## config.mk

```make
export PLATFORM = asap7
export DESIGN_NAME = muldiv_seq
export DESIGN_NICKNAME = d
export VERILOG_FILES = /design/src/rtl/muldiv_pkg.sv /design/src/rtl/muldiv_lat_cnt.sv /design/src/rtl/muldiv_seq.sv
export SDC_FILE = /design/constraint.sdc
export NUM_CORES = 1
export LEC_CHECK = 0
export ABC_AREA = 1
export ABC_CLOCK_PERIOD_IN_PS = 289
export BUFFER_PORTS_ARGS = -buffer_cell BUFx2_ASAP7_75t_R
export CORE_AREA = 1 1 8.3 8.5
export CORNER = TC
export DETAILED_ROUTE_END_ITERATION = 10
export DIE_AREA = 0 0 9.3 9.5
export PLACE_DENSITY_LB_ADDON = 0.08
export SKIP_CTS_REPAIR_TIMING = 1
export SYNTH_ARGS = -nofsm -noshare
export SYNTH_HDL_FRONTEND = slang
export SYNTH_HIERARCHICAL = 1
export SYNTH_MINIMUM_KEEP_SIZE = 0
export SYNTH_SLANG_ARGS = --single-unit
```

## constraint.sdc

```tcl
# times in ps, capacitances in fF
create_clock -name clk -period 289 [get_ports clk]
set_input_delay 14.45 -clock clk [delete_from_list [all_inputs] [get_ports clk]]
set_output_delay 14.45 -clock clk [all_outputs]
set_load 2 [all_outputs]
```

## src/rtl/muldiv_pkg.sv

```systemverilog
// Shared definitions for the M-extension sequencer: FSM states, funct3 codes,
// ALU opcodes used by the ALU control decode, and a small elaboration helper.
package muldiv_pkg;

    typedef enum logic [1:0] {
        IDLE = 2'd0,
        LOAD = 2'd1,
        RUN  = 2'd2,
        DONE = 2'd3
    } state_t;

    localparam logic [2:0] F3_MUL    = 3'b000;
    localparam logic [2:0] F3_MULH   = 3'b001;
    localparam logic [2:0] F3_MULHSU = 3'b010;
    localparam logic [2:0] F3_MULHU  = 3'b011;
    localparam logic [2:0] F3_DIV    = 3'b100;
    localparam logic [2:0] F3_DIVU   = 3'b101;
    localparam logic [2:0] F3_REM    = 3'b110;
    localparam logic [2:0] F3_REMU   = 3'b111;

    localparam logic [3:0] ALU_ADD  = 4'd0;
    localparam logic [3:0] ALU_SUB  = 4'd1;
    localparam logic [3:0] ALU_AND  = 4'd2;
    localparam logic [3:0] ALU_OR   = 4'd3;
    localparam logic [3:0] ALU_XOR  = 4'd4;
    localparam logic [3:0] ALU_SLL  = 4'd5;
    localparam logic [3:0] ALU_SRL  = 4'd6;
    localparam logic [3:0] ALU_SRA  = 4'd7;
    localparam logic [3:0] ALU_SLT  = 4'd8;
    localparam logic [3:0] ALU_SLTU = 4'd9;
    localparam logic [3:0] ALU_MUL  = 4'd10;
    localparam logic [3:0] ALU_DIV  = 4'd11;

    function automatic int max_int(input int a, input int b);
        return (a > b) ? a : b;
    endfunction

endpackage

```

## src/rtl/muldiv_lat_cnt.sv

```systemverilog
// Loadable down-counter with a zero flag; it holds at zero rather than wrapping.
module muldiv_lat_cnt #(
    parameter int CW = 6
) (
    input  logic          clk,
    input  logic          rst,
    input  logic          i_load,
    input  logic [CW-1:0] i_load_val,
    input  logic          i_dec,
    output logic          o_zero
);

    logic [CW-1:0] r_cnt;

    always_ff @(posedge clk or posedge rst) begin
        if (rst) begin
            r_cnt <= '0;
        end else if (i_load) begin
            r_cnt <= i_load_val;
        end else if (i_dec && (r_cnt != '0)) begin
            r_cnt <= r_cnt - 1'b1;
        end
    end

    assign o_zero = (r_cnt == '0);

endmodule

```

## src/rtl/muldiv_seq.sv

```systemverilog
// Sequencer for the iterative mul/div units: load pulse, act strobes, writeback handshake.
// Optional macro DIV_ZERO_EARLY_EN: a divide by zero finishes after a single dact cycle.
module muldiv_seq
    import muldiv_pkg::*;
#(
    parameter int W       = 32,
    parameter int MUL_LAT = 4,
    parameter int DIV_LAT = 32
) (
    input  logic       clk,
    input  logic       rst,
    input  logic       req_valid,
    input  logic [2:0] req_funct3,
    input  logic [4:0] req_rd,
    input  logic       req_useRd,
    output logic       req_ready,
    input  logic       kill,
    input  logic       div_zero,
    output logic       mul_load,
    output logic       div_load,
    output logic       mact,
    output logic       dact,
    output logic       mul_res_sel,
    output logic       div_res_sel,
    output logic       busy,
    output logic       stall,
    output logic       wb_valid,
    input  logic       wb_ready,
    output logic [4:0] wb_rd,
    output logic       wb_useRd,
    output logic       wb_div,
    output logic [1:0] dbg_state
);

    localparam int CW = $clog2(max_int(MUL_LAT, DIV_LAT)) + 1;

    if (W < 1 || MUL_LAT < 1 || DIV_LAT < 1) begin : g_bad_param
        $error("muldiv_seq: W, MUL_LAT and DIV_LAT must all be >= 1");
    end

    // Handshakes: a request is taken on an edge where req_valid & req_ready & ~kill;
    // a result retires on an edge where wb_valid & wb_ready & ~kill.
    state_t     r_state;
    state_t     w_state_nxt;
    logic [2:0] r_funct3;
    logic [4:0] r_rd;
    logic       r_useRd;
    logic       w_accept;
    logic       w_is_div;
    logic       w_cnt_zero;
    logic [CW-1:0] w_load_val;

    assign w_is_div = r_funct3[2];
    assign w_accept = (r_state == IDLE) && req_valid && !kill;

`ifdef DIV_ZERO_EARLY_EN
    assign w_load_val = (w_is_div && div_zero) ? '0 :
                        w_is_div ? CW'(DIV_LAT - 1) : CW'(MUL_LAT - 1);
`else
    logic w_div_zero_unused;
    assign w_div_zero_unused = div_zero;
    assign w_load_val = w_is_div ? CW'(DIV_LAT - 1) : CW'(MUL_LAT - 1);
`endif

    muldiv_lat_cnt #(
        .CW(CW)
    ) u_lat_cnt (
        .clk       (clk),
        .rst       (rst),
        .i_load    (r_state == LOAD),
        .i_load_val(w_load_val),
        .i_dec     (r_state == RUN),
        .o_zero    (w_cnt_zero)
    );

    always_ff @(posedge clk or posedge rst) begin
        if (rst) begin
            r_state  <= IDLE;
            r_funct3 <= '0;
            r_rd     <= '0;
            r_useRd  <= 1'b0;
        end else begin
            r_state <= w_state_nxt;
            if (w_accept) begin
                r_funct3 <= req_funct3;
                r_rd     <= req_rd;
                r_useRd  <= req_useRd;
            end
        end
    end

    // kill wins over every transition, including a same-cycle request in IDLE.
    always_comb begin
        w_state_nxt = r_state;
        case (r_state)
            IDLE:    if (req_valid) w_state_nxt = LOAD;
            LOAD:    w_state_nxt = RUN;
            RUN:     if (w_cnt_zero) w_state_nxt = DONE;
            DONE:    if (wb_ready) w_state_nxt = IDLE;
            default: w_state_nxt = IDLE;
        endcase
        if (kill) w_state_nxt = IDLE;
    end

    assign req_ready   = (r_state == IDLE);
    assign stall       = req_valid && !req_ready;
    assign busy        = (r_state != IDLE);
    assign mul_load    = (r_state == LOAD) && !w_is_div;
    assign div_load    = (r_state == LOAD) && w_is_div;
    assign mact        = (r_state == RUN) && !w_is_div;
    assign dact        = (r_state == RUN) && w_is_div;
    assign wb_valid    = (r_state == DONE);
    assign mul_res_sel = (r_funct3 != F3_MUL);
    assign div_res_sel = r_funct3[1];
    assign wb_div      = w_is_div;
    assign wb_rd       = r_rd;
    assign wb_useRd    = r_useRd;
    assign dbg_state   = r_state;

endmodule

```

After elaboration in Yosys (flattened, before gate mapping)
Cells that the tools add are included.
Operators by class
  shift operators: 0
  multiplexer cells: 8
  equal/unequal tests: 6
  bitwise operators: 0
  multipliers: 0
  reduce and logical (&&, ||, !) cells: 18
  add/subtract/negate cells: 1
  divide/modulo/power cells: 0
  order comparisons: 0
Operators with widths (count)
  $mux W6: 2
  $logic_and A1 B1 Y1: 8
  $mux W2: 4
  $pmux W2 S4: 1
  $logic_not A6 Y1: 1
  $ne A3 B2 Y1 const B: 2
  $reduce_bool A6 Y1: 1
  $sub A6 B1 Y6 const B: 1
  $mux W5: 1
  $eq A2 B2 Y1 const B: 2
  $reduce_bool A2 Y1: 2
  $logic_not A1 Y1: 3
  $ne A3 B3 Y1 const B: 1
  $reduce_and A3 Y1: 1
  $reduce_bool A3 Y1: 1
  $eq A2 B1 Y1 const B: 1
  $logic_not A2 Y1: 1
Storage, ports and cells
  word-level logic and storage cells: 38
  input port bits: 15
  bits in writable memories: 0
  output and inout bits: 19
  latch bits: 0
  memories kept: 0
  memory bits (read-only): 0
  bits in registers: 17

Depth between registers and ports, before layout
Gate-level depths: netlist of the first run.
  word-level depth: 4
  depth in mapped cells: 9
  gate-level depth less buffers: 8

Cells and area by module
The synthesis of the first run kept the hierarchy.
Modules (own cells, without submodules)
  muldiv_seq: times used 1, cells an instance 75, sequential area each 4.170 µm², area an instance 9.885 µm²
  muldiv_lat_cnt: times used 1, cells an instance 52, sequential area each 2.274 µm², area an instance 6.590 µm²

Worst setup path after synthesis of the first run
Ideal clock, no wire load.
  path kind: flip-flop to flip-flop
  from: reg r_state[0] (netlist: dbg_state[0])
  to: reg u_lat_cnt.r_cnt[2]
  library setup time: 27.2 ps
  stages on the path, launching flop included: 10
  period minus slack after synthesis: 263.5 ps
  data required time: 261.8 ps
  path buffers: 2
  path slack: 25.5 ps
  arrival time: 236.4 ps
  cell sequence: DFFASRHQNx1 > BUFx12f > INVx8 > NAND2x1 > INVx1 > BUFx3 > INVx1 > NOR2x1 > AO21x1 > OAI21x1
Between the ends
  longest elaborated chain between the ends: 3
  elaborated cells between the ends (all ways): 5
  those cells by class: eq/ne: 2; mux: 1; reduce/logical: 2
Ends and longest elaborated chain
  start, declared: line muldiv_seq.sv:43  | state_t r_state;
  start signal, assigned: line muldiv_seq.sv:83  | r_state <= w_state_nxt;
  $eq A2 B2 Y1: line muldiv_seq.sv:72  | .i_dec (r_state == RUN),
  $logic_and A1 B1 Y1: line muldiv_lat_cnt.sv:20  | end else if (i_dec && (r_cnt != '0)) begin
  $reduce_bool A2 Y1 (no line)
  end signal, assigned: line muldiv_lat_cnt.sv:19  | r_cnt <= i_load_val;
  end signal, assigned: line muldiv_lat_cnt.sv:21  | r_cnt <= r_cnt - 1'b1;
  end, declared: line muldiv_lat_cnt.sv:13  | logic [CW-1:0] r_cnt;
Parallel ways exist; a longest one is shown, timed or not.
A chain may end at the register's enable or synchronous reset.

Final worst setup path of the first run
  from: reg r_state[0] (netlist: dbg_state[0])
  to: reg u_lat_cnt.r_cnt[1]
The elaborated chain is that of the path after synthesis.

==> impl.org, run 1 <==
** Place
- The count of buffers added on input and output ports is 32.
- The HPWL after detailed placement is 241 µm.
- Global placer's final weighted congestion :: 0.497
- OpenSTA, run right after detailed placement, puts the worst setup slack at 34.7 ps.
- Counting tap cells, the placed design contains a total of 230 instances.

** Run status
- Result of the run :: complete, no violations

** Synth
- Each instance of the synthesized netlist takes up on average 0.130 µm².
- After synthesis the netlist holds a flip-flop and latch count of 17.
- Area of the mapped netlist :: 16.5 µm²
- Number of instances in the synthesized netlist :: 127
- The largest total area in the synthesized netlist belongs to DFFASRHQNx1_ASAP7_75t_R.
- For this run, the number of Yosys warnings is 33.
- Post-synthesis sequential area ratio :: 39.1%
- Top cells by area in the synthesized netlist :: DFFASRHQNx1_ASAP7_75t_R (39%), NAND2x1_ASAP7_75t_R (9.6%), NOR2x1_ASAP7_75t_R (6.9%)
- Area share of the largest cell type after synthesis :: 39.1%
- Library cells used by synthesis :: 26

** Setup path
- The critical path is of the reg -> reg type.
- Counting cells, the worst reg-to-reg path comes to 8.
- Crit path launch :: dbg_state[0]$_DFFE_PP0P_
- STA classifies the critical path startpoint as a register.
- STA classifies the critical path endpoint as a register.
- Data on the critical path is required at its endpoint by 315 ps.
- Data arrival time of the worst path :: 278 ps
- Of all nets on the critical path, the largest fanout is 9.
- Worst r2r src :: dbg_state[0]$_DFFE_PP0P_

** Power and ir drop
- Dividing total power by cell area gives a power density of 19200 mW/mm².
- Leakage component of the power :: 14.6 nW
- The worst-case IR drop observed on VDD is 2200 µV.

** Drt
- DRT antenna net count :: 0
- After detailed routing, the M3 layer carries 145 µm of wire.
- Highest routed layer :: M5
- Across all layers, the routed design uses 1159 vias.
- The routed design has 297 µm of wire.
- In the routed design, unresolved DRC markers number 0.
- Via density per instance :: 4.71
- Summed over all nets, wire length on M4 after detailed routing comes to 18 µm.
- Count of routing violations after the opening detailed-route iteration :: 1
- For this block, wires on M2 add up to 114 µm.
- First-pass DRT Iterations :: 2
- Routed wire per std cell :: 1.21 µm

** Clock tree
- Clock Tree Root :: BUFx2_ASAP7_75t_R
- Clock-pin slew reported for the worst setup and hold paths after clock tree synthesis :: 30 ps
- For this design, the sink count on the clock tree is 17.
- TritonCTS built the clock tree.
- The clock passes through at most 2 buffers.
- Clock tree synthesis inserted a total of 3 buffers.
- H-Tree Depth :: 1
- Clk Latency, worst-skew pair :: 45 ps

** Layout
- The area growth from synthesis to layout is 33.0%.
- The library cell used most frequently in the layout, excluding fill and tap cells, is BUFx2_ASAP7_75t_R.
- Fillers :: 307
- Cells with a size suffix above 1 make up 43.2% of the layout.
- Most frequent cells in the layout :: BUFx2_ASAP7_75t_R (48), INVx1_ASAP7_75t_R (24), TIEHIx1_ASAP7_75t_R (19), NAND2x1_ASAP7_75t_R (18), DFFASRHQNx1_ASAP7_75t_R (17)
- In the final layout, the multi-input gates occupy 7.92 µm².
- Number of standard cells in the layout, taps in and fillers out :: 246
- FF+latch area :: 6.44 µm²
- Antenna diode instance count :: 0
- Number of nets in the final layout :: 208

** Timing
- Share of the clock period used by the worst path :: 87.2%
- Setup total negative slack on the finished layout was measured at 0 ps.
- Static timing analysis puts the maximum clock frequency at 3970 MHz.
- Final period demand of the worst path :: 252 ps
- Final hold viol count :: 0
- Max Slew Vio Count :: 0
- Between clock sinks in the finished design, the worst skew comes to 3.47 ps.
- Setup violations remaining at the end of the flow were counted as 0.
- Slew headroom :: 70.9%
- Actual slew at the worst max-slew pin :: 93.1 ps
- Setup repair after global routing left no endpoint under its margin.
- After layout, the worst setup slack is 37.0 ps.

** Global routing
- Global-route usage over all layers :: 4.34%
- The total overflow left after global routing is 0.
- The number of global-route vias before repair was 1138.
- The first global-routing pass estimated 484 µm of wire.
- Largest net degree at the start of global routing :: 19

** Die
- Measured along the x axis, the die boundary spans 9.30 µm.
- # rows :: 27
- Total Die Area :: 88.4 µm²
- The floorplan step set the die height to 9.50 µm.
- The initial utilization of the core area, before any placement, comes to 31.2%.
- 34 I/O pins were placed.
- The core region is 52.8 µm².

** Job
- Max-cap violations in this run came to 0.

** Worst hold path
- Path class of the lowest-slack min-delay path :: in -> async
registers in the layout (all words and copies together), names as in the netlist:
name and cells:
dbg_state 2, wb_rd 5, u_lat_cnt/r_cnt 6, wb_useRd 1
r_funct3 3
through the flow:
step	total power [mW]	util, %	hold slack (ps)	cell area [µm²]
final	0.420	41.5	3.02	21.9
after global placement	0.384	39.3	30.1	20.7
after floorplan	0.341	-	6.00	17.2
after global routing	0.439	41.5	0.557	21.9
after detailed placement	0.386	39.3	31.0	20.7
after CTS	0.423	39.9	-25.0	21.0
path summary, 6_finish.rpt:
check	end	slack [ps]
max	u_lat_cnt/r_cnt[1]$_DFFE_PP0P_	37
min	wb_rd[3]$_DFFE_PP0P_	3
max reg2reg	u_lat_cnt/r_cnt[1]$_DFFE_PP0P_	37
min reg2reg	r_funct3[1]$_DFFE_PP0P_	69
max in group asynchronous	u_lat_cnt/r_cnt[0]$_DFFE_PP0P_	259
min in group clk	r_funct3[0]$_DFFE_PP0P_	4
critical path: stages (launching register included):
cell and delay, ps:
DFFASRHQNx1_ASAP7_75t_R 89, INVx8_ASAP7_75t_R 14, NAND2x1_ASAP7_75t_R 24, INVx1_ASAP7_75t_R 18, BUFx3_ASAP7_75t_R 32, AOI21x1_ASAP7_75t_R 16, AO21x1_ASAP7_75t_R 17, INVx1_ASAP7_75t_R 9
OAI21x1_ASAP7_75t_R 12
report_power, final:
group | internal, mW | total (mW) | leakage [nW] | switching (mW)
registers | 0.115 | 0.144 | 3.09 | 0.0294
clock network | 0.0141 | 0.0359 | 0.273 | 0.0217
logic | 0.114 | 0.240 | 11.2 | 0.126
total | 0.243 | 0.420 | 14.6 | 0.177
logic make-up after synthesis:
| kind of cell | synth area share (%) |
|---|---|
| and+or+nand+nor | 29.5 |
| buffers and inverters | 12.0 |
| AOI/OAI and AO/OA | 16.6 |
| DFF | 39.1 |
| other | 0.796 |
| xor gates and xnor gates | 1.95 |
metal layers:
layer	vias up	GRT usage (%)
M1	489	-
M2	600	8.37
M3	44	8.88
M4	26	1.56
M5	0	2.35
M6	0	0
M7	-	0
synth_stat cells, drive strengths merged:
library cell / number
AND4: 1
INV: 26
NOR2: 16
AOI211: 1
NAND2: 21
BUF: 4
DFFASRHQN: 17
OR3: 1
TIELO: 1
XOR2: 2
AND2: 9
OR4: 1
OA21: 10
AOI22: 1
OR2: 1
OAI21: 3
AOI21: 6
TIEHI: 2
AO21: 4
layout make-up:
class / instances / share of cell area (%)
multi-input cells: 77 / 36.1
flip-flops and latches: 17 / 29.4
repair buffers: 48 / 16.2
well taps: 54 / 7.19
inverters: 26 / 5.72
tie cells: 20 / 3.99
clock buffers: 4 / 1.33
Power figures use the tool's default switching activity.
==> inputs of run 2 (changes only) <==
Settings changed: ABC_CLOCK_PERIOD_IN_PS 289 to 210.
Clock period 289 ps to 210 ps, I/O delays scaled along.
==> run 2 against run 1 <==
Against the previous run: the flow now finishes with violations (setup timing); flip-flop and latch count is the same; sequential share of layout area decreased by 3.8 points; non-clock buffer count rose by 27; clock-buffer cell count decreased by 1; largest power group unchanged.
==> impl.org, run 2 (synthesized netlist as in run 1, its figures left out) <==
** Setup path
- Slowest stage cell on the critical path :: DFFASRHQNx1_ASAP7_75t_R (unchanged)
- The required arrival time at the worst endpoint came to 200 ps (was 315 ps).
- The maximum fanout along the worst path was 4 (was 9).
- The longest individual stage delay on the worst path came to 66 ps (was 89 ps).
- Category of the most critical setup path :: reg -> out (was reg -> reg)
- Dominant delay contributor by cell family on the critical path :: buffers and inverters (was flip-flops)
- Crit start category :: register (unchanged)
- The buffers plus inverters on the worst setup path was 3 (was 4).
- Data arrival time of the worst path :: 210 ps (was 278 ps)
- Endpoint kind of the worst setup timing path :: output pin (was register)
- The worst reg-to-reg path cell count was 8 (unchanged).
- Critical-path cell list: BUFx6f -> BUFx4f -> AND2x4 -> NOR2x1 -> BUFx3 (was INVx8 -> NAND2x1 -> INVx1 -> BUFx3 -> AOI21x1 -> AO21x1 -> INVx1 -> OAI21x1).
- Count of cell instances traversed by the critical path :: 5 (was 8)

** Worst hold path
- Cell count of the worst hold path :: 5
- Path class of the lowest-slack min-delay path :: in -> reg (was in -> async)

** Global routing
- The pin count of the biggest net entering global routing came to 19 (unchanged).
- First-pass GRT wire length :: 523 µm (was 484 µm)
- Number of global-route vias before repair :: 1227 (was 1138)
- Congestion Overflow GR :: 0 (unchanged)
- The overall fraction of global-route tracks in use is 4.62% (was 4.34%).

** Run status
- Result of the run :: complete, but fails checks (was complete, no violations)
- The final reports fail on setup timing.

** Timing
- Number of endpoints failing setup at the final stage :: 14 (was 0)
- Max Slew Vio Count :: 0 (unchanged)
- Subtracting the final worst setup slack from the clock period gives 220 ps.
- Setup repair after global routing missed its margin: true (was false).
- Derived from the worst setup path, the maximum achievable clock frequency is 4540 MHz.
- Actual slew at the worst max-slew pin :: 92.6 ps (was 93.1 ps)
- Final hold viol count :: 0 (unchanged)
- Slew headroom :: 71.1% (was 70.9%)
- The total negative slack for setup checks came to -97.2 ps (was 0 ps).
- Share of the clock period used by the worst path :: 105%
- The worst-case clock skew was 3.93 ps (was 3.47 ps).
- Worst-case setup margin in the final layout :: -10.4 ps (was 37.0 ps)

** Power and ir drop
- Total Power Consumption :: 671 µW (was 420 µW)
- Max IR drop VDD :: 4840 µV (was 2200 µV)
- Leakage component of the power :: 19.2 nW (was 14.6 nW)
- Total power density per cell area :: 26700 mW/mm² (was 19200 mW/mm²)

** Clock tree
- Maximum root-to-sink buffer count :: 2 (unchanged)
- The number of clock buffers inserted by TritonCTS was 3 (unchanged).
- The cell at the root of the clock tree was BUFx2_ASAP7_75t_R (unchanged).
- The clock slew seen by the registers of the worst setup and hold paths is 35 ps (was 30 ps).
- The clock tree from TritonCTS is built (unchanged).
- The depth of the CTS H-tree came to 1 (unchanged).
- The total clock sinks came to 17 (unchanged).
- The source-to-sink clock delay at the later pin of the worst-skew pair came to 46 ps (was 45 ps).

** Place
- Hpwl dp :: 262 µm (was 241 µm)
- Buffers on Ports :: 32 (unchanged)
- The routability congestion estimate is 0.499 (was 0.497).

** Layout
- Area growth from synthesis to layout :: 52.7% (was 33.0%)
- Most common library cell in the layout ignoring fill and taps :: BUFx2_ASAP7_75t_R (unchanged)
- Fraction of final layout cells with drive strength greater than 1 :: 54.1% (was 43.2%)
- Antenna diode instance count :: 0 (unchanged)
- Number of flip-flops under the largest register name :: 6 (unchanged)
- Fillers :: 296 (was 307)
- Register with the highest flop count :: u_lat_cnt/r_cnt (unchanged)
- The final layout net count came to 236 (was 208).
- Most frequent cells in the layout: BUFx2_ASAP7_75t_R (49), BUFx3_ASAP7_75t_R (23), INVx1_ASAP7_75t_R (19), TIEHIx1_ASAP7_75t_R (19), DFFASRHQNx1_ASAP7_75t_R (17) (was BUFx2_ASAP7_75t_R (48), INVx1_ASAP7_75t_R (24), TIEHIx1_ASAP7_75t_R (19), NAND2x1_ASAP7_75t_R (18), DFFASRHQNx1_ASAP7_75t_R (17)).

** Job
- The max capacitance violation total is 0 (unchanged).

** Drt
- Count of vias placed by the detailed router :: 1324 (was 1159)
- Count of routing violations after the opening detailed-route iteration :: 7 (was 1)
- Drt total wl :: 348 µm (was 297 µm)
- DRT antenna net count :: 0 (unchanged)
- Routed wire per std cell :: 1.27 µm (was 1.21 µm)
- The detailed-routing iteration count for the pre-antenna-repair pass was 2 (unchanged).
- The via count normalized by instance count is 4.83 (was 4.71).
- The detailed-route DRC error count is 0 (unchanged).

** Die
- The number of top-level design ports came to 34 (unchanged).
- The placeable core region was 52.8 µm² (unchanged).
- # rows :: 27 (unchanged)
- The starting utilization of the core area came to 31.2% (unchanged).
- Die span in y :: 9.50 µm (unchanged)
- Total Die Area :: 88.4 µm² (unchanged)
- The width of the die is 9.30 µm (unchanged).
## run 2: cell types whose count changed in the layout (fill, tap and decap cells not counted), moves of 2 or more
cell,before,now
INVx2_ASAP7_75t_R,1,4
INVx5_ASAP7_75t_R,0,2
BUFx3_ASAP7_75t_R,4,23
AND2x4_ASAP7_75t_R,1,3
INVx1_ASAP7_75t_R,24,19
AND2x2_ASAP7_75t_R,8,6
BUFx6f_ASAP7_75t_R,0,4
NAND2x2_ASAP7_75t_R,3,7
NAND2x1_ASAP7_75t_R,18,15
BUFx4f_ASAP7_75t_R,0,2
## run 2: path summary, 6_finish.rpt
path,from,to,slack [ps]
worst max-delay path,dbg_state[0]$_DFFE_PP0P_,stall,-10
worst min-delay path,wb_ready,dbg_state[1]$_DFFE_PP0P_,4
worst max register to register,dbg_state[0]$_DFFE_PP0P_,u_lat_cnt/r_cnt[3]$_DFFE_PP0P_,-10
worst min register to register,wb_rd[3]$_DFFE_PP0P_,wb_rd[3]$_DFFE_PP0P_,67
max in group asynchronous,rst,wb_useRd$_DFFE_PP0P_,172
min in group asynchronous,rst,u_lat_cnt/r_cnt[0]$_DFFE_PP0P_,5
## run 2: layout make-up
cell class              instances  area [µm²]  share of cell area, %
clock inverters                 1      0.0875                  0.348
clock buffers                   3       0.219                  0.870
flip-flops and latches         17        6.44                   25.6
multi-input cells              78        8.35                   33.2
tie cells                      20       0.875                   3.48
inverters                      26        1.41                   5.62
well taps                      54        1.57                   6.26
repair buffers                 75        6.18                   24.6
## run 2: layer usage
| metal | vias up | wire (µm) | track usage (%) |
|---|---|---|---|
| M7 | - | 0 | 0 |
| M3 | 57 | 189 | 10.2 |
| M1 | 546 | - | - |
| M2 | 698 | 123 | 8.67 |
| M5 | 0 | 17 | 1.28 |
| M6 | 0 | 0 | 0 |
| M4 | 23 | 17 | 2.20 |
## run 2: stage by stage
stage	std cells	area [µm²]	setup slack, ps	utilization, %	hold slack [ps]
after global routing	274	25.2	-19.4	47.7	3.64
final	274	25.2	-10.4	47.7	4.43
after floorplan	144	17.5	-15.8	-	2.05
after detailed placement	244	22.4	-8.86	42.4	28.4
after global placement	244	22.4	-3.84	42.4	27.7
after CTS	248	22.7	-18.5	43.0	-28.7
## run 2: power by group
| part | switching (mW) | internal (mW) |
|---|---|---|
| Sequential | 0.0347 | 0.158 |
| Clock | 0.0347 | 0.0171 |
| Combinational | 0.207 | 0.220 |
| Total | 0.276 | 0.395 |
## run 2: tightest hold or removal path, delay by kind of cell
kind	cells	cell delay (ps)
buf+inv	1	14
compound gates	2	20
simple gates	2	26
==> inputs of run 3 (changes only) <==
Settings changed: CORE_AREA 1 1 8.3 8.5 to 1 1 7 7.2, DIE_AREA 0 0 9.3 9.5 to 0 0 8 8.2.
==> run 3 against run 2 <==
Against the previous run: worst setup slack improved by 1.9 ps; clock-buffer cell count rose by 1; sequential power barely moved; flip-flop and latch count did not move; combinational power fell by 2%; power rose by 0.40%; the run still ends with setup timing unresolved; largest cell class unchanged; utilization rose by 23 points.
==> impl.org, run 3 (synthesized netlist as in run 1, its figures left out) <==
** Run status
- Result of the run :: complete, but fails checks (unchanged)
- Violated checks: setup timing (unchanged).

** Place
- The total half-perimeter wirelength after legalization and detailed placement was 246 µm (was 262 µm).
- The count of buffers inserted at the top-level ports came to 32 (unchanged).
- Global placer's final weighted congestion :: 0.494 (was 0.499)

** Drt
- The detailed-route DRC error count came to 0 (unchanged).
- The detailed-routing iteration count for the pre-antenna-repair pass came to 2 (unchanged).
- Routed wire per std cell :: 1.24 µm (was 1.27 µm)
- The total length of routed wires is 327 µm (was 348 µm).
- Count of vias placed by the detailed router :: 1315 (was 1324)
- The final antenna-violating net count was 0 (unchanged).
- Via density per instance :: 4.98 (was 4.83)
- The detailed-routed wire length on M3 came to 161 µm (was 189 µm).
- The M2 layer wirelength in the final routing is 129 µm (was 123 µm).
- The initial detailed-routing violation count is 10 (was 7).
- The routed length on M4 was 27 µm (was 17 µm).
- Highest routed layer :: M5 (unchanged)

** Power and ir drop
- Max IR drop VDD :: 6940 µV (was 4840 µV)
- Sequential cell fraction of total power :: 28.3% (was 28.7%)
- Clock group share of total power :: 9.7% (was 7.7%)
- The overall power consumption came to 674 µW (was 671 µW).
- The static leakage power is 19.3 nW (was 19.2 nW).
- The net load switching power is 272 µW (was 276 µW).
- The part of the power in combinational logic is 62.0% (was 63.6%).
- The switching fraction of total power was 40.3% (was 41.2%).
- The power density over cell area is 27000 mW/mm² (was 26700 mW/mm²).
- The cell internal power dissipation was 402 µW (was 395 µW).

** Global routing
- The remaining global-route overflow is 0 (unchanged).
- The number of global-route vias before repair is 1170 (was 1227).
- The first-pass GRT wire length is 502 µm (was 523 µm).
- Largest net degree at the start of global routing :: 19 (unchanged)
- The overall fraction of global-route tracks in use is 5.79% (was 4.62%).

** Die
- Core ar. :: 35.3 µm² (was 52.8 µm²)
- The die area was 65.6 µm² (was 88.4 µm²).
- The chip height is 8.20 µm (was 9.50 µm).
- Io pins :: 34 (unchanged)
- The placement row count came to 22 (was 27).
- Initial Util :: 46.7% (was 31.2%)
- The width of the die came to 8 µm (was 9.30 µm).

** Setup path
- R2R Setup Slk :: -9 ps (was -10 ps)
- Critical path peak fanout :: 6 (was 4)
- R2r worst-path depth :: 9 (was 8)
- Worst r2r src :: dbg_state[1]$_DFFE_PP0P_ (was dbg_state[0]$_DFFE_PP0P_)
- The required arrival time at the worst endpoint came to 251 ps (was 200 ps).
- Endpoint kind of the worst setup timing path :: register (was output pin)
- Crit start category :: register (unchanged)
- Reg-to-reg critical path endpoint :: u_lat_cnt/r_cnt[2]$_DFFE_PP0P_ (was u_lat_cnt/r_cnt[3]$_DFFE_PP0P_)
- Data arrival time of the worst path :: 260 ps (was 210 ps)
- The kind of critical path is reg -> reg (was reg -> out).

** Clock tree
- TritonCTS Buffers :: 3 (unchanged)
- Clk Latency, worst-skew pair :: 45 ps (was 46 ps)
- Clock Tree Root :: BUFx2_ASAP7_75t_R (unchanged)
- Maximum root-to-sink buffer count :: 2 (unchanged)
- The depth of the CTS H-tree came to 1 (unchanged).
- Clock tree sinks :: 17 (unchanged)
- Clock-pin slew reported for the worst setup and hold paths after clock tree synthesis :: 31 ps (was 35 ps)
- Clock tree from TritonCTS :: built (unchanged)

** Layout
- Most frequent cells in the layout :: BUFx2_ASAP7_75t_R (52), INVx1_ASAP7_75t_R (20), TIEHIx1_ASAP7_75t_R (19), BUFx3_ASAP7_75t_R (19), DFFASRHQNx1_ASAP7_75t_R (17) (was BUFx2_ASAP7_75t_R (49), BUFx3_ASAP7_75t_R (23), INVx1_ASAP7_75t_R (19), TIEHIx1_ASAP7_75t_R (19), DFFASRHQNx1_ASAP7_75t_R (17))
- Core utilization of the finished layout :: 70.8% (was 47.7%)
- The number of flip-flops under the largest register name came to 6 (unchanged).
- The post-synthesis to final-layout area growth came to 51.7% (was 52.7%).
- The fraction of final layout cells with drive strength greater than 1 came to 54.1% (unchanged).
- Number of nets in the final layout :: 236 (unchanged)
- Most common library cell in the layout ignoring fill and taps :: BUFx2_ASAP7_75t_R (unchanged)
- The top register by number of flip-flops was u_lat_cnt/r_cnt (unchanged).
- The number of antenna diodes was 0 (unchanged).
- Fillers :: 194 (was 296)

** Timing
- The tightest slew margin relative to the limit is 71.4% (was 71.1%).
- Worst-case setup margin in the final layout :: -8.51 ps (was -10.4 ps)
- Setup repair after global routing missed its margin :: true (unchanged)
- The count of endpoints failing setup in the final report was 13 (was 14).
- The fmax came to 4580 MHz (was 4540 MHz).
- Post-route clock skew :: 4.04 ps (was 3.93 ps)
- The number of pins with negative max-slew slack in the final report was 0 (unchanged).
- The minimum hold slack came to 4.58 ps (was 4.43 ps).
- The total negative slack for setup checks is -49.9 ps (was -97.2 ps).
- Share of the clock period used by the worst path :: 104% (was 105%)
- The measured slew at the worst slew-check pin came to 91.4 ps (was 92.6 ps).
- The shortest clock period the worst path allows after layout is 219 ps (was 220 ps).
- Final hold viol count :: 0 (unchanged)

** Job
- The max capacitance violation total is 0 (unchanged).

** Worst hold path
- Path class of the lowest-slack min-delay path :: in -> async (was in -> reg)
-- run 3: critical path: stages (launching register included) --
cell and delay (ps):
DFFASRHQNx1_ASAP7_75t_R 65, BUFx6f_ASAP7_75t_R 26, INVx5_ASAP7_75t_R 8, NAND2x2_ASAP7_75t_R 9, INVx2_ASAP7_75t_R 10, INVx2_ASAP7_75t_R 8, AOI21x1_ASAP7_75t_R 24, NOR2x2_ASAP7_75t_R 29
NAND2x1_ASAP7_75t_R 23, OAI21x1_ASAP7_75t_R 13
-- run 3: area by class of cell --
cell class	instances	area, µm²	area share [%]
Tie cell	20	0.875	3.50
Multi-Input combinational cell	80	8.59	34.4
Timing Repair Buffer	73	5.96	23.9
Inverter	26	1.41	5.66
Sequential cell	17	6.44	25.8
Clock buffer	4	0.423	1.69
Tap cell	44	1.28	5.13
-- run 3: power groups by stage --
stage	Combinational, mW	Clock [mW]	Sequential, mW
finish	0.418	0.0654	0.191
global route	0.439	0.0689	0.193
CTS	0.392	0.0661	0.191
detailed placement	0.390	0	0.194
global placement	0.388	0	0.193
floorplan	0.285	0	0.195
-- run 3: worst max path at each step --
stage / start / endpoint / slack, ps / cells past startpoint
floorplan: dbg_state[0]$_DFFE_PP0P_ / u_lat_cnt/r_cnt[2]$_DFFE_PP0P_ / -16 / 9
global placement: dbg_state[0]$_DFFE_PP0P_ / wb_useRd$_DFFE_PP0P_ / -12 / 6
detailed placement: dbg_state[0]$_DFFE_PP0P_ / r_funct3[0]$_DFFE_PP0P_ / -13 / 6
CTS: dbg_state[0]$_DFFE_PP0P_ / r_funct3[0]$_DFFE_PP0P_ / -17 / 6
global route: dbg_state[1]$_DFFE_PP0P_ / u_lat_cnt/r_cnt[2]$_DFFE_PP0P_ / -18 / 9
finish: dbg_state[1]$_DFFE_PP0P_ / u_lat_cnt/r_cnt[2]$_DFFE_PP0P_ / -9 / 9
-- run 3: per-stage QoR --
stage / area [µm²] / setup WS, ps / instances
2_1_floorplan: 17.5 / -15.8 / 144
3_3_place_gp: 22.1 / -11.9 / 234
3_5_place_dp: 22.1 / -12.9 / 234
4_1_cts: 22.5 / -17.3 / 238
5_1_grt: 25.0 / -18.5 / 264
6_report: 25.0 / -8.51 / 264
-- run 3: layer usage --
| metal | vias up | GRT usage (%) |
|---|---|---|
| M7 | - | 0 |
| M6 | 0 | 0 |
| M5 | 0 | 1.45 |
| M4 | 11 | 2.46 |
| M3 | 61 | 11.7 |
| M2 | 695 | 12.7 |
| M1 | 548 | - |
